### config.mk
export PLATFORM = asap7
export DESIGN_NAME = apb_completer_regfile_flat
export DESIGN_NICKNAME = d
export VERILOG_FILES = /design/src/rtl/apb_completer_regfile_if.sv /design/src/rtl/apb_completer_regfile.sv /design/src/flat_wrapper.sv
export SDC_FILE = /design/constraint.sdc
export NUM_CORES = 1
export LEC_CHECK = 0
export BUFFER_PORTS_ARGS = -buffer_cell BUFx2_ASAP7_75t_R
export CAP_MARGIN = 10
export CELL_PAD_IN_SITES_DETAIL_PLACEMENT = 0
export CELL_PAD_IN_SITES_GLOBAL_PLACEMENT = 2
export CORE_UTILIZATION = 35
export CORNER = TC
export DETAILED_ROUTE_END_ITERATION = 8
export HOLD_SLACK_MARGIN = 5.0
export PLACE_DENSITY_LB_ADDON = 0.1
export SYNTH_ARGS = -nofsm -noshare
export SYNTH_HDL_FRONTEND = slang
export SYNTH_SLANG_ARGS = --single-unit
### constraint.sdc
# times in ps, capacitances in fF
create_clock -name clk -period 890 [get_ports clk]
set_input_delay 178 -clock clk [delete_from_list [all_inputs] [get_ports clk]]
set_output_delay 178 -clock clk [all_outputs]
set_load 5 [all_outputs]
### src/rtl/apb_completer_regfile_if.sv
// APB bus bundle between a requester (master) and the register-file completer (slave).
interface apb_completer_regfile_if #(
    parameter int unsigned ADDR_W = 4,
    parameter int unsigned DATA_W = 8
);
    logic              psel;
    logic              penable;
    logic              pwrite;
    logic [ADDR_W-1:0] paddr;
    logic [DATA_W-1:0] pwdata;
    logic              pready;
    logic [DATA_W-1:0] prdata;
    logic              pslverr;

    modport master (
        output psel, penable, pwrite, paddr, pwdata,
        input  pready, prdata, pslverr
    );

    modport slave (
        input  psel, penable, pwrite, paddr, pwdata,
        output pready, prdata, pslverr
    );
endinterface

### src/rtl/apb_completer_regfile.sv
// APB completer fronting a DEPTH-entry register file with WAIT_CYCLES wait states,
// range/stability error detection and a saturating error counter.
module apb_completer_regfile #(
    parameter int unsigned ADDR_W      = 4,
    parameter int unsigned DATA_W      = 8,
    parameter int unsigned DEPTH       = 12,
    parameter int unsigned WAIT_CYCLES = 1
) (
    input  logic                    clk,
    input  logic                    rstn,
    apb_completer_regfile_if.slave  apb,
    output logic [7:0]              err_cnt
);

    localparam int unsigned CNT_W = (WAIT_CYCLES > 0) ? $clog2(WAIT_CYCLES + 1) : 1;
    localparam logic [ADDR_W:0] DEPTH_L = (ADDR_W + 1)'(DEPTH);

    typedef enum logic {
        S_IDLE,
        S_ACCESS
    } state_e;

    state_e              state_q, state_d;
    logic [CNT_W-1:0]    cnt_q, cnt_d;
    logic [ADDR_W-1:0]   addr_q, addr_d;
    logic                wr_q, wr_d;
    logic                viol_q, viol_d;
    logic                pready_q, pready_d;
    logic                pslverr_q, pslverr_d;
    logic [DATA_W-1:0]   prdata_q, prdata_d;
    logic [7:0]          err_cnt_q;
    logic [DATA_W-1:0]   regs_q [DEPTH];

    logic                err_now_c;
    logic                err_nx_c;
    logic                we_c;
    logic                err_done_c;

    // Error status of the transfer currently held in ACCESS.
    assign err_now_c = viol_q | ({1'b0, addr_q} >= DEPTH_L);

    // Next-state logic: setup decode, wait countdown, abort and completion.
    always_comb begin : fsm_comb
        state_d    = state_q;
        cnt_d      = cnt_q;
        addr_d     = addr_q;
        wr_d       = wr_q;
        viol_d     = viol_q;
        we_c       = 1'b0;
        err_done_c = 1'b0;
        case (state_q)
            S_IDLE: begin
                if (apb.psel && !apb.penable) begin
                    addr_d  = apb.paddr;
                    wr_d    = apb.pwrite;
                    cnt_d   = CNT_W'(WAIT_CYCLES);
                    viol_d  = 1'b0;
                    state_d = S_ACCESS;
                end
            end
            S_ACCESS: begin
                if (!apb.psel || !apb.penable) begin
                    state_d = S_IDLE;
                    viol_d  = 1'b0;
                end else if (cnt_q != '0) begin
                    cnt_d = cnt_q - CNT_W'(1);
                    if ((apb.paddr != addr_q) || (apb.pwrite != wr_q)) begin
                        viol_d = 1'b1;
                    end
                end else begin
                    state_d    = S_IDLE;
                    viol_d     = 1'b0;
                    we_c       = wr_q && !err_now_c;
                    err_done_c = err_now_c;
                end
            end
            default: state_d = S_IDLE;
        endcase
    end

    // Response values for the coming cycle, so the bus outputs are plain flops.
    always_comb begin : resp_comb
        pready_d  = (state_d == S_ACCESS) && (cnt_d == '0);
        err_nx_c  = viol_d | ({1'b0, addr_d} >= DEPTH_L);
        pslverr_d = pready_d && err_nx_c;
        prdata_d  = '0;
        if (pready_d && !wr_d && !err_nx_c) begin
            for (int i = 0; i < int'(DEPTH); i++) begin
                if (addr_d == ADDR_W'(i)) begin
                    prdata_d = regs_q[i];
                end
            end
        end
    end

    always_ff @(posedge clk or negedge rstn) begin : ctrl_ff
        if (!rstn) begin
            state_q   <= S_IDLE;
            cnt_q     <= '0;
            addr_q    <= '0;
            wr_q      <= 1'b0;
            viol_q    <= 1'b0;
            pready_q  <= 1'b0;
            pslverr_q <= 1'b0;
            prdata_q  <= '0;
            err_cnt_q <= '0;
        end else begin
            state_q   <= state_d;
            cnt_q     <= cnt_d;
            addr_q    <= addr_d;
            wr_q      <= wr_d;
            viol_q    <= viol_d;
            pready_q  <= pready_d;
            pslverr_q <= pslverr_d;
            prdata_q  <= prdata_d;
            if (err_done_c && (err_cnt_q != 8'hFF)) begin
                err_cnt_q <= err_cnt_q + 8'd1;
            end
        end
    end

    // Register file; pwdata is taken on the completing edge.
    always_ff @(posedge clk or negedge rstn) begin : regs_ff
        if (!rstn) begin
            for (int i = 0; i < int'(DEPTH); i++) begin
                regs_q[i] <= '0;
            end
        end else begin
            for (int i = 0; i < int'(DEPTH); i++) begin
                if (we_c && (addr_q == ADDR_W'(i))) begin
                    regs_q[i] <= apb.pwdata;
                end
            end
        end
    end

    assign apb.pready  = pready_q;
    assign apb.pslverr = pslverr_q;
    assign apb.prdata  = prdata_q;
    assign err_cnt     = err_cnt_q;

endmodule
### src/flat_wrapper.sv
// flat-port wrapper written by rule: the top's interface ports become plain ports
module apb_completer_regfile_flat 
#(
    parameter int unsigned ADDR_W      = 4,
    parameter int unsigned DATA_W      = 8,
    parameter int unsigned DEPTH       = 12,
    parameter int unsigned WAIT_CYCLES = 1
)
  (clk, rstn, err_cnt, apb_psel, apb_penable, apb_pwrite, apb_paddr, apb_pwdata, apb_pready, apb_prdata, apb_pslverr);
  apb_completer_regfile_if #(.ADDR_W(ADDR_W), .DATA_W(DATA_W)) apb_i ();
  input  logic clk;
  input  logic rstn;
  output logic [7:0] err_cnt;
  input wire logic [$bits(apb_i.psel)-1:0] apb_psel;
  input wire logic [$bits(apb_i.penable)-1:0] apb_penable;
  input wire logic [$bits(apb_i.pwrite)-1:0] apb_pwrite;
  input wire logic [$bits(apb_i.paddr)-1:0] apb_paddr;
  input wire logic [$bits(apb_i.pwdata)-1:0] apb_pwdata;
  output wire logic [$bits(apb_i.pready)-1:0] apb_pready;
  output wire logic [$bits(apb_i.prdata)-1:0] apb_prdata;
  output wire logic [$bits(apb_i.pslverr)-1:0] apb_pslverr;
  assign apb_i.psel = apb_psel;
  assign apb_i.penable = apb_penable;
  assign apb_i.pwrite = apb_pwrite;
  assign apb_i.paddr = apb_paddr;
  assign apb_i.pwdata = apb_pwdata;
  assign apb_pready = apb_i.pready;
  assign apb_prdata = apb_i.prdata;
  assign apb_pslverr = apb_i.pslverr;
  apb_completer_regfile #(.ADDR_W(ADDR_W), .DATA_W(DATA_W), .DEPTH(DEPTH), .WAIT_CYCLES(WAIT_CYCLES)) u_core (.clk(clk), .rstn(rstn), .apb(apb_i), .err_cnt(err_cnt));
endmodule
# Word-level counts from Yosys, hierarchy flattened
# Index checks and enable logic that the tools add are counted.
word_totals:
  elab_cells: 118
  reg_bits: 122
  inputBits: 17
op_classes:
  reduce_logical: 28
  bitwise: 4
  n_lt_le_gt_ge: 2
  add_sub_neg: 2
  n_mux: 36
  eq_ne: 25
op_table:
  columns: ["cell", "count"]
  rows:
  - ["8-bit 2-to-1 mux", 13]
  - ["4-bit by 3-bit == test with 1-bit output, second input constant", 8]
  - ["4-bit == test, second input constant", 8]
  - ["1-bit logical AND", 19]
  - ["1-bit 2-to-1 mux", 18]
  - ["4-bit by 2-bit == test with 1-bit output, second input constant", 4]
  - ["8-bit by 1-bit adder with 8-bit output, second input constant", 1]
  - ["4-bit by 1-bit == test with 1-bit output, second input constant", 2]
  - ["4-bit greater-or-equal comparator, second input constant", 2]
  - ["4-bit zero test", 2]
  - ["4-bit 2-to-1 mux", 2]
  - ["8-bit != test, second input constant", 1]
  - ["1-bit case mux with 2 select lines", 3]
  - ["1-bit zero test", 5]
  - ["4-bit != test", 1]
  - ["1-bit logical OR", 2]
  - ["1-bit inverter", 2]
  - ["1-bit OR", 2]
  - ["1-bit != test", 1]
  - ["1-bit subtractor, second input constant", 1]

# Depth between registers and ports, before layout
# Gate-level depths: netlist of the first run.
logic_depth:
  depth_word: 18
  mapped_depth: 10

# Least setup slack after synthesis of the first run
# Ideal clock, no wire load.
synth_timing:
  path_type: "in2reg"
  from: "in apb_psel"
  to: "reg u_core.prdata_q[1] (netlist: u_core.apb.prdata[1])"
  required_time_ps: 861.6
  setup_ps: 28.4
  setup_slack_ps: 453.3
  arrival_ps: 408.4
  cell_stages: 8
  path_cell_list: "NAND2x2 -> BUFx6f -> OR4x1 -> AND2x2 -> OR3x1 -> OA22x2 -> OA211x2 -> AOI221x1"
synth_via:
  elab_chain_cells: 17
  elab_cells_between_ends: 49
  cone_classes: "order compare (1); eq/ne (11); mux (26); bitwise (2); reduce/logical (9)"
synth_rtl:
  columns: ["element", "line_no", "text"]
  rows:
  - ["start: declaration", "flat_wrapper.sv:14", "input wire logic [$bits(apb_i.psel)-1:0] apb_psel;"]
  - ["1-bit logical AND", "apb_completer_regfile.sv:53", "if (apb.psel && !apb.penable) begin"]
  - ["4-bit 2-to-1 mux", "apb_completer_regfile.sv:53", null]
  - ["4-bit 2-to-1 mux", "apb_completer_regfile.sv:51", "case (state_q)"]
  - ["4-bit zero test", "apb_completer_regfile.sv:89", "if (addr_d == ADDR_W'(i)) begin"]
  - ["8-bit 2-to-1 mux (12 in a row)", "apb_completer_regfile.sv:89", null]
  - ["8-bit 2-to-1 mux *", "apb_completer_regfile.sv:87", "if (pready_d && !wr_d && !err_nx_c) begin"]
  - ["named net u_core.prdata_d[1]", "apb_completer_regfile.sv:30", "logic [DATA_W-1:0] prdata_q, prdata_d;"]
  - ["end signal: assignment", "apb_completer_regfile.sv:115", "prdata_q <= prdata_d;"]
  - ["end: declaration", "apb_completer_regfile.sv:30", null]
# The timed path passes the listed nets; every way through them passes the cells marked *.
# A chain may end at the register's enable or synchronous reset.

# Worst setup path after layout of the first run
layout_timing:
  from: "in apb_penable"
  to: "reg u_core.prdata_q[6] (netlist: u_core.apb.prdata[6])"
layout_via:
  elab_chain_cells: 18
  elab_cells_between_ends: 49
  cone_classes: "order compare (1); eq/ne (11); mux (26); bitwise (2); reduce/logical (9)"
layout_rtl:
  columns: ["element", "line_no", "text"]
  rows:
  - ["start: declaration", "flat_wrapper.sv:15", "input wire logic [$bits(apb_i.penable)-1:0] apb_penable;"]
  - ["1-bit zero test *", "apb_completer_regfile.sv:53", null]
  - ["1-bit logical AND *", "apb_completer_regfile.sv:53", null]
  - ["4-bit 2-to-1 mux *", "apb_completer_regfile.sv:53", null]
  - ["4-bit 2-to-1 mux *", "apb_completer_regfile.sv:51", null]
  - ["named net u_core.addr_d[0]", "apb_completer_regfile.sv:25", "logic [ADDR_W-1:0] addr_q, addr_d;"]
  - ["4-bit zero test", "apb_completer_regfile.sv:89", null]
  - ["8-bit 2-to-1 mux (12 in a row)", "apb_completer_regfile.sv:89", null]
  - ["8-bit 2-to-1 mux *", "apb_completer_regfile.sv:87", null]
  - ["named net u_core.prdata_d[6]", "apb_completer_regfile.sv:30", null]
# Marks and branches as above.

==> results of run 1 <==
-- routing by layer --
metal / track usage [%] / up-vias
M4: 2.18 / 32
M7: 0 / -
M1: - / 2428
M3: 17.1 / 382
M6: 0 / 0
M5: 1.41 / 0
M2: 22.6 / 4092
-- through the flow --
| stage | setup WS [ps] | area [µm²] | hold slack (ps) | util [%] |
|---|---|---|---|---|
| after detailed placement | 304 | 105 | 59.4 | 38.5 |
| after global routing | 372 | 110 | 60.7 | 40.5 |
| after CTS | 382 | 110 | 59.3 | 40.5 |
| after global placement | 313 | 105 | 58.9 | 38.5 |
| final | 377 | 110 | 60.2 | 40.5 |
| after floorplan | 453 | 101 | 55.1 | - |
-- state kept, by name, summed over array words and instances (netlist names) --
register            count
u_core.addr_q           4
u_core.apb.prdata       8
u_core.apb.pready       1
u_core.apb.pslverr      1
u_core.cnt_q            1
u_core.err_cnt          8
u_core.regs_q          96
u_core.state_q          1
u_core.viol_q           1
u_core.wr_q             1
-- power groups by stage --
stage	registers [mW]	logic [mW]	clock network [mW]
finish	0.142	0.0794	0.177
global placement	0.145	0.0785	0
global route	0.142	0.0827	0.186
floorplan	0.143	0.0662	0
CTS	0.142	0.0791	0.180
detailed placement	0.145	0.0789	0
-- cell usage in the layout (no fill, tap or decap), drive strengths merged, types with 8 or more instances in the layout --
cell	instances
OAI21	11
INV	55
OA21	106
OR4	19
DFFASRHQN	122
AND2	19
NAND2	110
AO21	39
BUF	54
AO32	8
AOI221	8
AND3	17
AND4	10
NOR2	12
TIEHI	122
OR3	26
OA211	8
-- worst paths after layout --
kind / end / slack [ps]
worst min-delay path: u_core.regs_q[37] / 60
worst max-delay path: u_core.apb.prdata[6] / 377
worst max register to register: u_core.apb.prdata[6] / 430
worst min register to register: u_core.regs_q[37] / 60
min in group asynchronous: u_core.err_cnt[4] / 110
max in group asynchronous: u_core.apb.pslverr / 653
-- cells by family (layout without fill, tap and decap cells) --
kind of cell           count (synthesis)  in the layout  share of synthesized area (%)
XOR/XNOR                               7              7                           1.17
flip-flops                           122            122                           48.1
AND/OR/NAND/NOR                      224            224                           21.3
buffers and inverters                 82            111                           5.10
AO/OA/AOI/OAI                        209            209                           24.2
other                                  1            122                         0.0455
-- worst max-delay path, delay by kind of cell --
kind            cells  cell delay [ps]
compound gates      4              148
simple gates        2              118
buf+inv             3              114
-- area by class of cell --
| cell class | count | area, µm² | share of cell area (%) |
|---|---|---|---|
| clock buffer | 19 | 3.78 | 3.43 |
| clock inverter | 13 | 1.75 | 1.59 |
| inverter | 44 | 2.04 | 1.85 |
| multi-input combinational | 440 | 44.9 | 40.7 |
| sequential | 122 | 46.2 | 42.0 |
| tap | 122 | 3.56 | 3.23 |
| tie | 122 | 5.34 | 4.84 |
| timing repair buffer | 35 | 2.64 | 2.39 |
==> impl_metrics.py, run 1 <==
metrics = {
    "cts": {
        "inserted_clock_buffers": 17,
        "clock_tree.buffer_depth": 2,
        "cts.root.buffer_cell": "BUFx4_ASAP7_75t_R",
        "insertion_delay_to_the_later_sink_of_the_worst_skew_pair_ps": 85,
        "tritoncts": "done",
        "clkTransAtPathRegs_ps": 15,
        "total_number_of_h_tree_levels": 4,
        "postCtsSetupBuffers": 0,
        "holdBufCountCts": 0,
        "post_cts.resized_instances": 0,
        "numClockSinks": 122,
    },
    "outcome": {
        "violations_in_the_final_reports": "max-slew violations",
        "status": "finished, violations left",
    },
    "die": {
        "fp-row-count": 61,
        "io_pins": 35,
        "die-area_um2": 345,
        "fp.coreArea_um2": 272,
        "vertical_die_dimension_um": 18.6,
        "initial_utilization_pct": 35.3,
        "fp.dieW_um": 18.6,
    },
    "logic_synthesis": {
        "yosysMostFrequentCell": "DFFASRHQNx1_ASAP7_75t_R",
        "synthDominantCellAreaShare_pct": 48.1,
        "ys.warnings.count": 1,
        "syn-instance-count": 645,
        "postSynth.asyncResetShare_pct": 100,
        "yosysSeqAreaShare_pct": 48.1,
        "post_synth_num_cell_types": 36,
        "post_synth_instance_area_um2": 96.1,
        "synth.avg_cell_area_um2": 0.149,
        "synth-seq-cells": 122,
        "post_synth_most_frequent_cells": "DFFASRHQNx1_ASAP7_75t_R (122), NAND2x1_ASAP7_75t_R (107), OA21x2_ASAP7_75t_R (106)",
        "synthTopCellsByArea": "DFFASRHQNx1_ASAP7_75t_R (48%), OA21x2_ASAP7_75t_R (11%), NAND2x1_ASAP7_75t_R (9.7%)",
        "ys_dominant_reg_cell": "DFFASRHQNx1_ASAP7_75t_R",
        "yosysTopAreaCell": "DFFASRHQNx1_ASAP7_75t_R",
    },
    "layout": {
        "layoutNonFillerInstCount": 917,
        "fraction_of_layout_instances_using_a_drive_strength_above_1_pct": 29.2,
        "antenna_diode_instance_count": 0,
        "fin_nets": 799,
        "n_fill_cell": 1373,
        "syn2layout_area_growth_pct": 14.7,
    },
    "global_route": {
        "grt_usage_pct": 8.82,
        "maximum_number_of_pins_on_one_net_before_global_route_repair": 123,
        "first_pass_grt_wire_length_um": 3690,
        "global_route.overflow_total": 0,
        "first_global_vias": 6054,
    },
    "setup_path": {
        "critical_path.cell_chain": "BUFx2, INVx2, AO21x1, NAND2x2, INVx2, OR4x2, OA21x2, OA211x2, AOI221x1",
        "crit_start": "apb_penable",
        "end_kind": "flop",
        "critPathRequiredTime_ps": 946,
        "rr_startpoint": "u_core.state_q",
        "critPathMostFrequentCell": "INVx2_ASAP7_75t_R",
        "cell_depth_of_the_worst_flop_to_flop_path": 8,
        "crit_arrival_ps": 569,
        "crit_path_max_fanout": 25,
        "critPathKind": "in -> reg",
        "start_kind": "input port",
        "highest_cell_delay_on_the_worst_timing_path_ps": 64,
        "critPathSlowestCell": "OR4x2_ASAP7_75t_R",
    },
    "drt": {
        "drt-wirelength-per-cell_um": 2.71,
        "postRouteWirelength_um": 2490,
        "m3RoutedLength_um": 1190,
        "drt_first_iter_violations": 257,
        "dr_vias": 6934,
        "wl_m2_um": 1090,
        "detailroute.wirelength.m4_um": 183,
        "route.detailed.vias_per_inst": 7.56,
        "route.detailed.drc": 0,
        "route.top_layer_used": "M5",
        "antenna_left": 0,
        "drt_pass1_iterations": 4,
    },
    "timing": {
        "slew_viol_final": 58,
        "clock.fmax_mhz": 1950,
        "rsz0062_at_grt": "no",
        "final.setup_skew_ps": 6.98,
        "finalSetupViolCount": 0,
        "timing_worst_slew_pin_value_ps": 362,
        "max-slew-margin-rel_pct": -13.2,
        "fin_crit_sh_pct": 57.7,
        "period_needed_ps": 513,
        "setup-tns-final_ps": 0,
        "final_hold_viol_count": 0,
    },
    "placed_design": {
        "gp_congestion": 0.594,
        "place_hpwl_um": 1750,
        "placed_cells_incl_taps": 885,
        "portBuffers": 34,
    },
    "pwr": {
        "design_power_total_mw": 0.399,
        "internal_power_mw": 0.265,
        "p_switching_mw": 0.133,
        "vdd_ir_drop_max_mv": 1.76,
        "clock_power_share_pct": 44.5,
        "part_of_the_power_in_registers_pct": 35.6,
        "power_frac_comb_pct": 19.9,
        "power_per_cell_area_mw_per_mm2": 3620,
        "power.switching_fraction_pct": 33.4,
        "static-leakage-power_nw": 87.6,
    },
    "worst_hold_path": {
        "hold_depth": 1,
        "holdCritPathClass": "reg -> reg",
        "worstHoldStart": "u_core.regs_q[37]",
    },
    "flow_run": {
        "timing.max_cap.violations": 0,
    },
}
No activity file was read; power rests on OpenSTA's default activity.
==> inputs of run 2 (changes only) <==
Clock period 890 ps to 520 ps, I/O delays scaled along.
==> run 2 against run 1 <==
Via count increased by 0.46%; hold slack got worse by 21 ps; sequential power increased by 71%; critical path depth decreased by 1; power increased by 70%; the flow now finishes without violations; first-iteration DRC count decreased by 20%; highest routed layer unchanged; sequential cell count unchanged; non-clock buffer count increased by 3; critical endpoint unchanged; sequential share of layout area about the same; register-to-register slack got worse by 330 ps.
==> impl_metrics.py, run 2 (same netlist as run 1, synthesis figures left out) <==
metrics = {
    "drt": {
        "antenna_left": 0,
        "route.detailed.drc": 0,
        "drt_first_iter_violations": 206,
        "detailroute.wirelength.m4_um": 187,
        "wl_m2_um": 1090,
        "m3RoutedLength_um": 1190,
        "dr_vias": 6966,
        "drt_pass1_iterations": 4,
        "drt-wirelength-per-cell_um": 2.72,
        "postRouteWirelength_um": 2500,
        "route.detailed.vias_per_inst": 7.57,
    },
    "setup_path": {
        "end_kind": "flop",
        "cell_depth_of_the_worst_flop_to_flop_path": 8,
        "highest_cell_delay_on_the_worst_timing_path_ps": 80,
        "worstReg2RegEnd": "u_core.apb.prdata[6]",
        "crit_start": "u_core.state_q",
        "critPathKind": "reg -> reg",
        "worst_path_buffer_plus_inverter_count": 1,
        "critPathRequiredTime_ps": 578,
        "start_kind": "flop",
        "critical_path_depth": 8,
        "rr_startpoint": "u_core.state_q",
        "critPathMostFrequentCell": "NAND2x2_ASAP7_75t_R",
        "worst-r2r-setup-slack_ps": 100,
        "crit_path_max_fanout": 21,
        "crit_arrival_ps": 478,
        "cpLargestDelayFamily": "simple AND/OR/NAND/NOR gates",
        "critical_path.cell_chain": "NAND2x2, OR3x1, NAND2x2, INVx4, OR4x2, OA21x2, OA211x2, AOI221x1",
        "endpoint": "u_core.apb.prdata[6]",
        "critPathSlowestCell": "DFFASRHQNx1_ASAP7_75t_R",
    },
    "die": {
        "fp.coreArea_um2": 272,
        "die-area_um2": 345,
        "fp.dieW_um": 18.6,
        "fp-row-count": 61,
        "io_pins": 35,
        "vertical_die_dimension_um": 18.6,
        "initial_utilization_pct": 35.3,
    },
    "worst_hold_path": {
        "holdCritPathClass": "in -> async",
    },
    "cts": {
        "cts.root.buffer_cell": "BUFx4_ASAP7_75t_R",
        "post_cts.resized_instances": 0,
        "insertion_delay_to_the_later_sink_of_the_worst_skew_pair_ps": 85,
        "holdBufCountCts": 0,
        "numClockSinks": 122,
        "clock_tree.buffer_depth": 2,
        "inserted_clock_buffers": 17,
        "total_number_of_h_tree_levels": 4,
        "clkTransAtPathRegs_ps": 17,
        "tritoncts": "done",
        "postCtsSetupBuffers": 0,
    },
    "timing": {
        "final.setup_skew_ps": 6.09,
        "fin_crit_sh_pct": 80.7,
        "slew_viol_final": 0,
        "finalHoldWorstSlack_ps": 39.7,
        "rsz0062_at_grt": "no",
        "period_needed_ps": 420,
        "finalSetupViolCount": 0,
        "layout_setup_ws_ps": 100,
        "clock.fmax_mhz": 2380,
        "final_hold_viol_count": 0,
        "timing_worst_slew_pin_value_ps": 266,
        "max-slew-margin-rel_pct": 16.8,
        "setup-tns-final_ps": 0,
    },
    "pwr": {
        "clock_power_share_pct": 43.7,
        "part_of_the_power_in_registers_pct": 35.9,
        "p_switching_mw": 0.229,
        "internal_power_mw": 0.447,
        "static-leakage-power_nw": 87.9,
        "design_power_total_mw": 0.676,
        "power_frac_comb_pct": 20.4,
        "power_per_cell_area_mw_per_mm2": 6140,
        "vdd_ir_drop_max_mv": 2.26,
        "power.switching_fraction_pct": 33.9,
    },
    "placed_design": {
        "place_area_um2": 105,
        "placed_cells_incl_taps": 888,
        "dp_worst_setup_slack_ps": 54.7,
        "gp_congestion": 0.589,
        "portBuffers": 34,
        "place_hpwl_um": 1790,
    },
    "layout": {
        "syn2layout_area_growth_pct": 14.7,
        "antenna_diode_instance_count": 0,
        "largest_reg_flops": 96,
        "layoutNonFillerInstCount": 920,
        "fin_nets": 802,
        "regMostFlops": "u_core.regs_q",
        "final_core_utilization_pct": 40.5,
        "fraction_of_layout_instances_using_a_drive_strength_above_1_pct": 29.4,
        "postLayoutCellArea_um2": 110,
        "final_cell_mix": "DFFASRHQNx1_ASAP7_75t_R (122), TIEHIx1_ASAP7_75t_R (122), NAND2x1_ASAP7_75t_R (107), OA21x2_ASAP7_75t_R (106), AO21x1_ASAP7_75t_R (39)",
    },
    "flow_run": {
        "timing.max_cap.violations": 0,
    },
    "global_route": {
        "maximum_number_of_pins_on_one_net_before_global_route_repair": 68,
        "first_global_vias": 5990,
        "grt_usage_pct": 8.85,
        "global_route.overflow_total": 0,
        "first_pass_grt_wire_length_um": 3720,
    },
    "outcome": {
        "status": "complete, no violations",
    },
}
-- run 2: cell types whose count changed in the layout (fill, tap and decap cells not counted) --
cell,change
INVx3_ASAP7_75t_R,+1
BUFx6f_ASAP7_75t_R,-1
CKINVDCx5p33_ASAP7_75t_R,-1
INVx5_ASAP7_75t_R,+2
INVx4_ASAP7_75t_R,-1
BUFx3_ASAP7_75t_R,+3
-- run 2: power groups by stage --
stage | registers [mW] | clock network (mW) | logic, mW
final | 0.243 | 0.296 | 0.138
after global routing | 0.243 | 0.310 | 0.144
after CTS | 0.243 | 0.301 | 0.137
after detailed placement | 0.248 | 0 | 0.137
after global placement | 0.248 | 0 | 0.137
after floorplan | 0.244 | 0 | 0.113
-- run 2: metal layers --
metal  vias up  GRT usage (%)  share of wire, %
M6           0              0                 0
M1        2434              -                 -
M3         377           17.0                48
M7           -              0                 0
M5           0           1.63               1.3
M4          27           2.00               7.5
M2        4128           22.8                44
-- run 2: worst register-to-register path, stage delays in order (launching register included) --
cell and delay (ps):
DFFASRHQNx1_ASAP7_75t_R 80, NAND2x2_ASAP7_75t_R 43, OR3x1_ASAP7_75t_R 47, NAND2x2_ASAP7_75t_R 48
INVx4_ASAP7_75t_R 30, OR4x2_ASAP7_75t_R 60, OA21x2_ASAP7_75t_R 32, OA211x2_ASAP7_75t_R 37
AOI221x1_ASAP7_75t_R 16
-- run 2: final cells by class --
| type | count | area [µm²] |
|---|---|---|
| multi-input combinational | 440 | 44.9 |
| clock buffer | 18 | 3.57 |
| sequential | 122 | 46.2 |
| clock inverter | 14 | 1.62 |
| tap | 122 | 3.56 |
| tie | 122 | 5.34 |
| inverter | 44 | 2.04 |
| timing repair buffer | 38 | 2.96 |
| fill | 1379 | 162 |
-- run 2: how the worst min path moves through the flow --
stage | depth (start not counted) | to | from | slack (ps)
floorplan | 1 | u_core.regs_q[71] | u_core.regs_q[71] | 55
global placement | 1 | u_core.regs_q[71] | u_core.regs_q[71] | 59
detailed placement | 1 | u_core.regs_q[71] | u_core.regs_q[71] | 62
CTS | 2 | u_core.wr_q | apb_pwrite | 39
global route | 2 | u_core.wr_q | apb_pwrite | 39
finish | 1 | u_core.err_cnt[5] | rstn | 40
==> inputs of run 3 (changes only) <==
Settings changed: ABC_AREA set to 1.
Clock period 520 ps to 440 ps, I/O delays scaled along.
==> run 3 against run 2 <==
Synthesized cell count grew 15%; clock-buffer cell count rose by 8; register-to-register slack worse by 48 ps; hold slack worse by 20 ps; combinational power rose by 28%; die area up 11%; via count is 6.1% lower; design area is 10% higher; core utilization down 0.24 points; synthesized area increased by 12%; clock skew grew 0.89 ps; global-route usage down 1.3 points.
==> impl_metrics.py, run 3 <==
metrics = {
    "logic_synthesis": {
        "post_synth_instance_area_um2": 107,
        "post_synth_fa_ha_maj_area_fraction_pct": 0,
        "synth-seq-cells": 122,
        "postSynth.asyncResetShare_pct": 100,
        "synthTopCellsByArea": "DFFASRHQNx1_ASAP7_75t_R (43%), OAI21x1_ASAP7_75t_R (12%), NAND2x1_ASAP7_75t_R (10%)",
        "post_synth_most_frequent_cells": "INVx1_ASAP7_75t_R (127), NAND2x1_ASAP7_75t_R (127), DFFASRHQNx1_ASAP7_75t_R (122)",
        "ys_dominant_reg_cell": "DFFASRHQNx1_ASAP7_75t_R",
        "synth_compound_gate_area_share_pct": 18.6,
        "post_synth_num_cell_types": 33,
        "synth_comb_area_leader": "simple AND/OR/NAND/NOR gates",
        "synthDominantCellAreaShare_pct": 43.0,
        "yosysTopAreaCell": "DFFASRHQNx1_ASAP7_75t_R",
        "post_synth_xor_area_fraction_pct": 0.896,
        "yosysSeqAreaShare_pct": 43.0,
        "syn-instance-count": 741,
        "ys.warnings.count": 1,
        "synth.avg_cell_area_um2": 0.145,
        "synthesized_area_fraction_occupied_by_and_or_nand_nor_cells_pct": 27.0,
    },
    "placed_design": {
        "place_hpwl_um": 1640,
        "portBuffers": 34,
        "gp_congestion": 0.550,
        "placed_cells_incl_taps": 1006,
    },
    "setup_path": {
        "cell_depth_of_the_worst_flop_to_flop_path": 9,
        "critPathSlowestCell": "DFFASRHQNx1_ASAP7_75t_R",
        "rr_startpoint": "u_core.state_q",
        "critPathKind": "reg -> reg",
        "crit_arrival_ps": 462,
        "highest_cell_delay_on_the_worst_timing_path_ps": 99,
        "crit_path_max_fanout": 16,
        "end_kind": "flop",
        "critPathRequiredTime_ps": 515,
        "worst-r2r-setup-slack_ps": 53,
        "critical_path.cell_chain": "INVx8, AND3x4, INVx2, OR4x1, OR3x1, OR3x1, BUFx3, NAND2x1, OAI21x1",
        "critPathMostFrequentCell": "OR3x1_ASAP7_75t_R",
        "start_kind": "flop",
        "worstReg2RegEnd": "u_core.regs_q[53]",
    },
    "cts": {
        "postCtsSetupBuffers": 0,
        "clock_tree.buffer_depth": 2,
        "numClockSinks": 122,
        "clkTransAtPathRegs_ps": 15,
        "insertion_delay_to_the_later_sink_of_the_worst_skew_pair_ps": 87,
        "post_cts.resized_instances": 0,
        "cts.root.buffer_cell": "BUFx4_ASAP7_75t_R",
        "holdBufCountCts": 0,
        "inserted_clock_buffers": 17,
        "total_number_of_h_tree_levels": 4,
        "tritoncts": "done",
    },
    "die": {
        "io_pins": 35,
        "fp.coreArea_um2": 301,
        "fp.dieW_um": 19.5,
        "initial_utilization_pct": 35.7,
        "fp-row-count": 64,
        "die-area_um2": 381,
        "vertical_die_dimension_um": 19.5,
    },
    "pwr": {
        "power_per_cell_area_mw_per_mm2": 6340,
        "p_switching_mw": 0.270,
        "clock_power_share_pct": 47.3,
        "vdd_ir_drop_max_mv": 2.11,
        "power_frac_comb_pct": 22.8,
        "static-leakage-power_nw": 89.7,
        "internal_power_mw": 0.499,
        "power.switching_fraction_pct": 35.1,
        "part_of_the_power_in_registers_pct": 29.9,
    },
    "layout": {
        "layoutNonFillerInstCount": 1036,
        "largest_reg_flops": 96,
        "syn2layout_area_growth_pct": 12.9,
        "regMostFlops": "u_core.regs_q",
        "antenna_diode_instance_count": 0,
        "fin_nets": 914,
        "fraction_of_layout_instances_using_a_drive_strength_above_1_pct": 15.7,
        "final_cell_mix": "INVx1_ASAP7_75t_R (127), NAND2x1_ASAP7_75t_R (127), DFFASRHQNx1_ASAP7_75t_R (122), TIEHIx1_ASAP7_75t_R (122), OAI21x1_ASAP7_75t_R (107)",
    },
    "worst_hold_path": {
        "holdCritPathClass": "in -> async",
    },
    "drt": {
        "drt_first_iter_violations": 121,
        "drt-wirelength-per-cell_um": 2.20,
        "dr_vias": 6539,
        "postRouteWirelength_um": 2280,
        "antenna_left": 0,
        "drt_pass1_iterations": 3,
        "route.detailed.drc": 0,
        "route.detailed.vias_per_inst": 6.31,
    },
    "global_route": {
        "maximum_number_of_pins_on_one_net_before_global_route_repair": 50,
        "first_pass_grt_wire_length_um": 3520,
        "first_global_vias": 6252,
        "global_route.overflow_total": 0,
        "grt_usage_pct": 7.57,
    },
    "timing": {
        "slew_viol_final": 0,
        "max-slew-margin-rel_pct": 38.2,
        "setup-tns-final_ps": 0,
        "timing_worst_slew_pin_value_ps": 198,
        "fin_crit_sh_pct": 88.0,
        "period_needed_ps": 387,
        "final.setup_skew_ps": 6.98,
        "clock.fmax_mhz": 2580,
        "finalSetupViolCount": 0,
        "final_hold_viol_count": 0,
        "rsz0062_at_grt": "no",
        "finalHoldWorstSlack_ps": 19.2,
    },
    "outcome": {
        "status": "complete, no violations",
    },
    "flow_run": {
        "timing.max_cap.violations": 0,
    },
}
## run 3: worst max path at each step
stage / start / to / slack (ps) / cells past startpoint
2_1_floorplan: apb_penable / u_core.apb.prdata[5] / 92 / 10
3_3_place_gp: apb_penable / u_core.apb.prdata[5] / 41 / 14
3_5_place_dp: apb_penable / u_core.apb.prdata[1] / 37 / 14
4_1_cts: u_core.state_q / u_core.regs_q[53] / 51 / 9
5_1_grt: u_core.state_q / u_core.regs_q[53] / 39 / 9
6_report: u_core.state_q / u_core.regs_q[53] / 53 / 9
## run 3: critical path: cells and delay by family (launching register included)
kind | cells | cell delay (ps)
AOI/OAI and AO/OA | 1 | 14
and+or+nand+nor | 5 | 176
DFF | 1 | 99
buffers and inverters | 3 | 72
## run 3: power by group through the flow
stage	combinational, mW	clock [mW]	sequential, mW
after floorplan	0.147	0	0.231
after global placement	0.177	0	0.234
after detailed placement	0.177	0	0.235
after CTS	0.178	0.370	0.230
after global routing	0.185	0.380	0.231
final	0.176	0.364	0.230
## run 3: metal layers
layer	routed length, µm	global-route usage, %	vias up
M1	-	-	2522
M2	925	16.5	3777
M3	1210	16.3	196
M4	99	2.16	44
M5	44	1.70	0
M6	0	0	0
M7	0	0	-
## run 3: kinds of logic after synthesis
| kind of cell | after synthesis |
|---|---|
| DFF | 122 |
| other | 1 |
| buffers and inverters | 176 |
| and+or+nand+nor | 266 |
| xor gates and xnor gates | 6 |
| AOI/OAI and AO/OA | 170 |
## run 3: through the flow
stage | area [µm²] | setup WS [ps] | total power, mW | utilization [%]
floorplan | 113 | 91.7 | 0.378 | -
global placement | 116 | 41.1 | 0.411 | 38.5
detailed placement | 116 | 37.2 | 0.412 | 38.5
CTS | 121 | 50.8 | 0.777 | 40.3
global route | 121 | 38.8 | 0.796 | 40.3
finish | 121 | 52.9 | 0.769 | 40.3
## run 3: cell type report
class                      instances  area (µm²)
clock buffer                      26        4.86
tap                              128        3.73
fill                            1505         180
sequential                       122        46.2
inverter                         134        6.07
clock inverter                     4       0.321
tie                              122        5.34
multi-input combinational        442        49.9
timing repair buffer              58        4.88
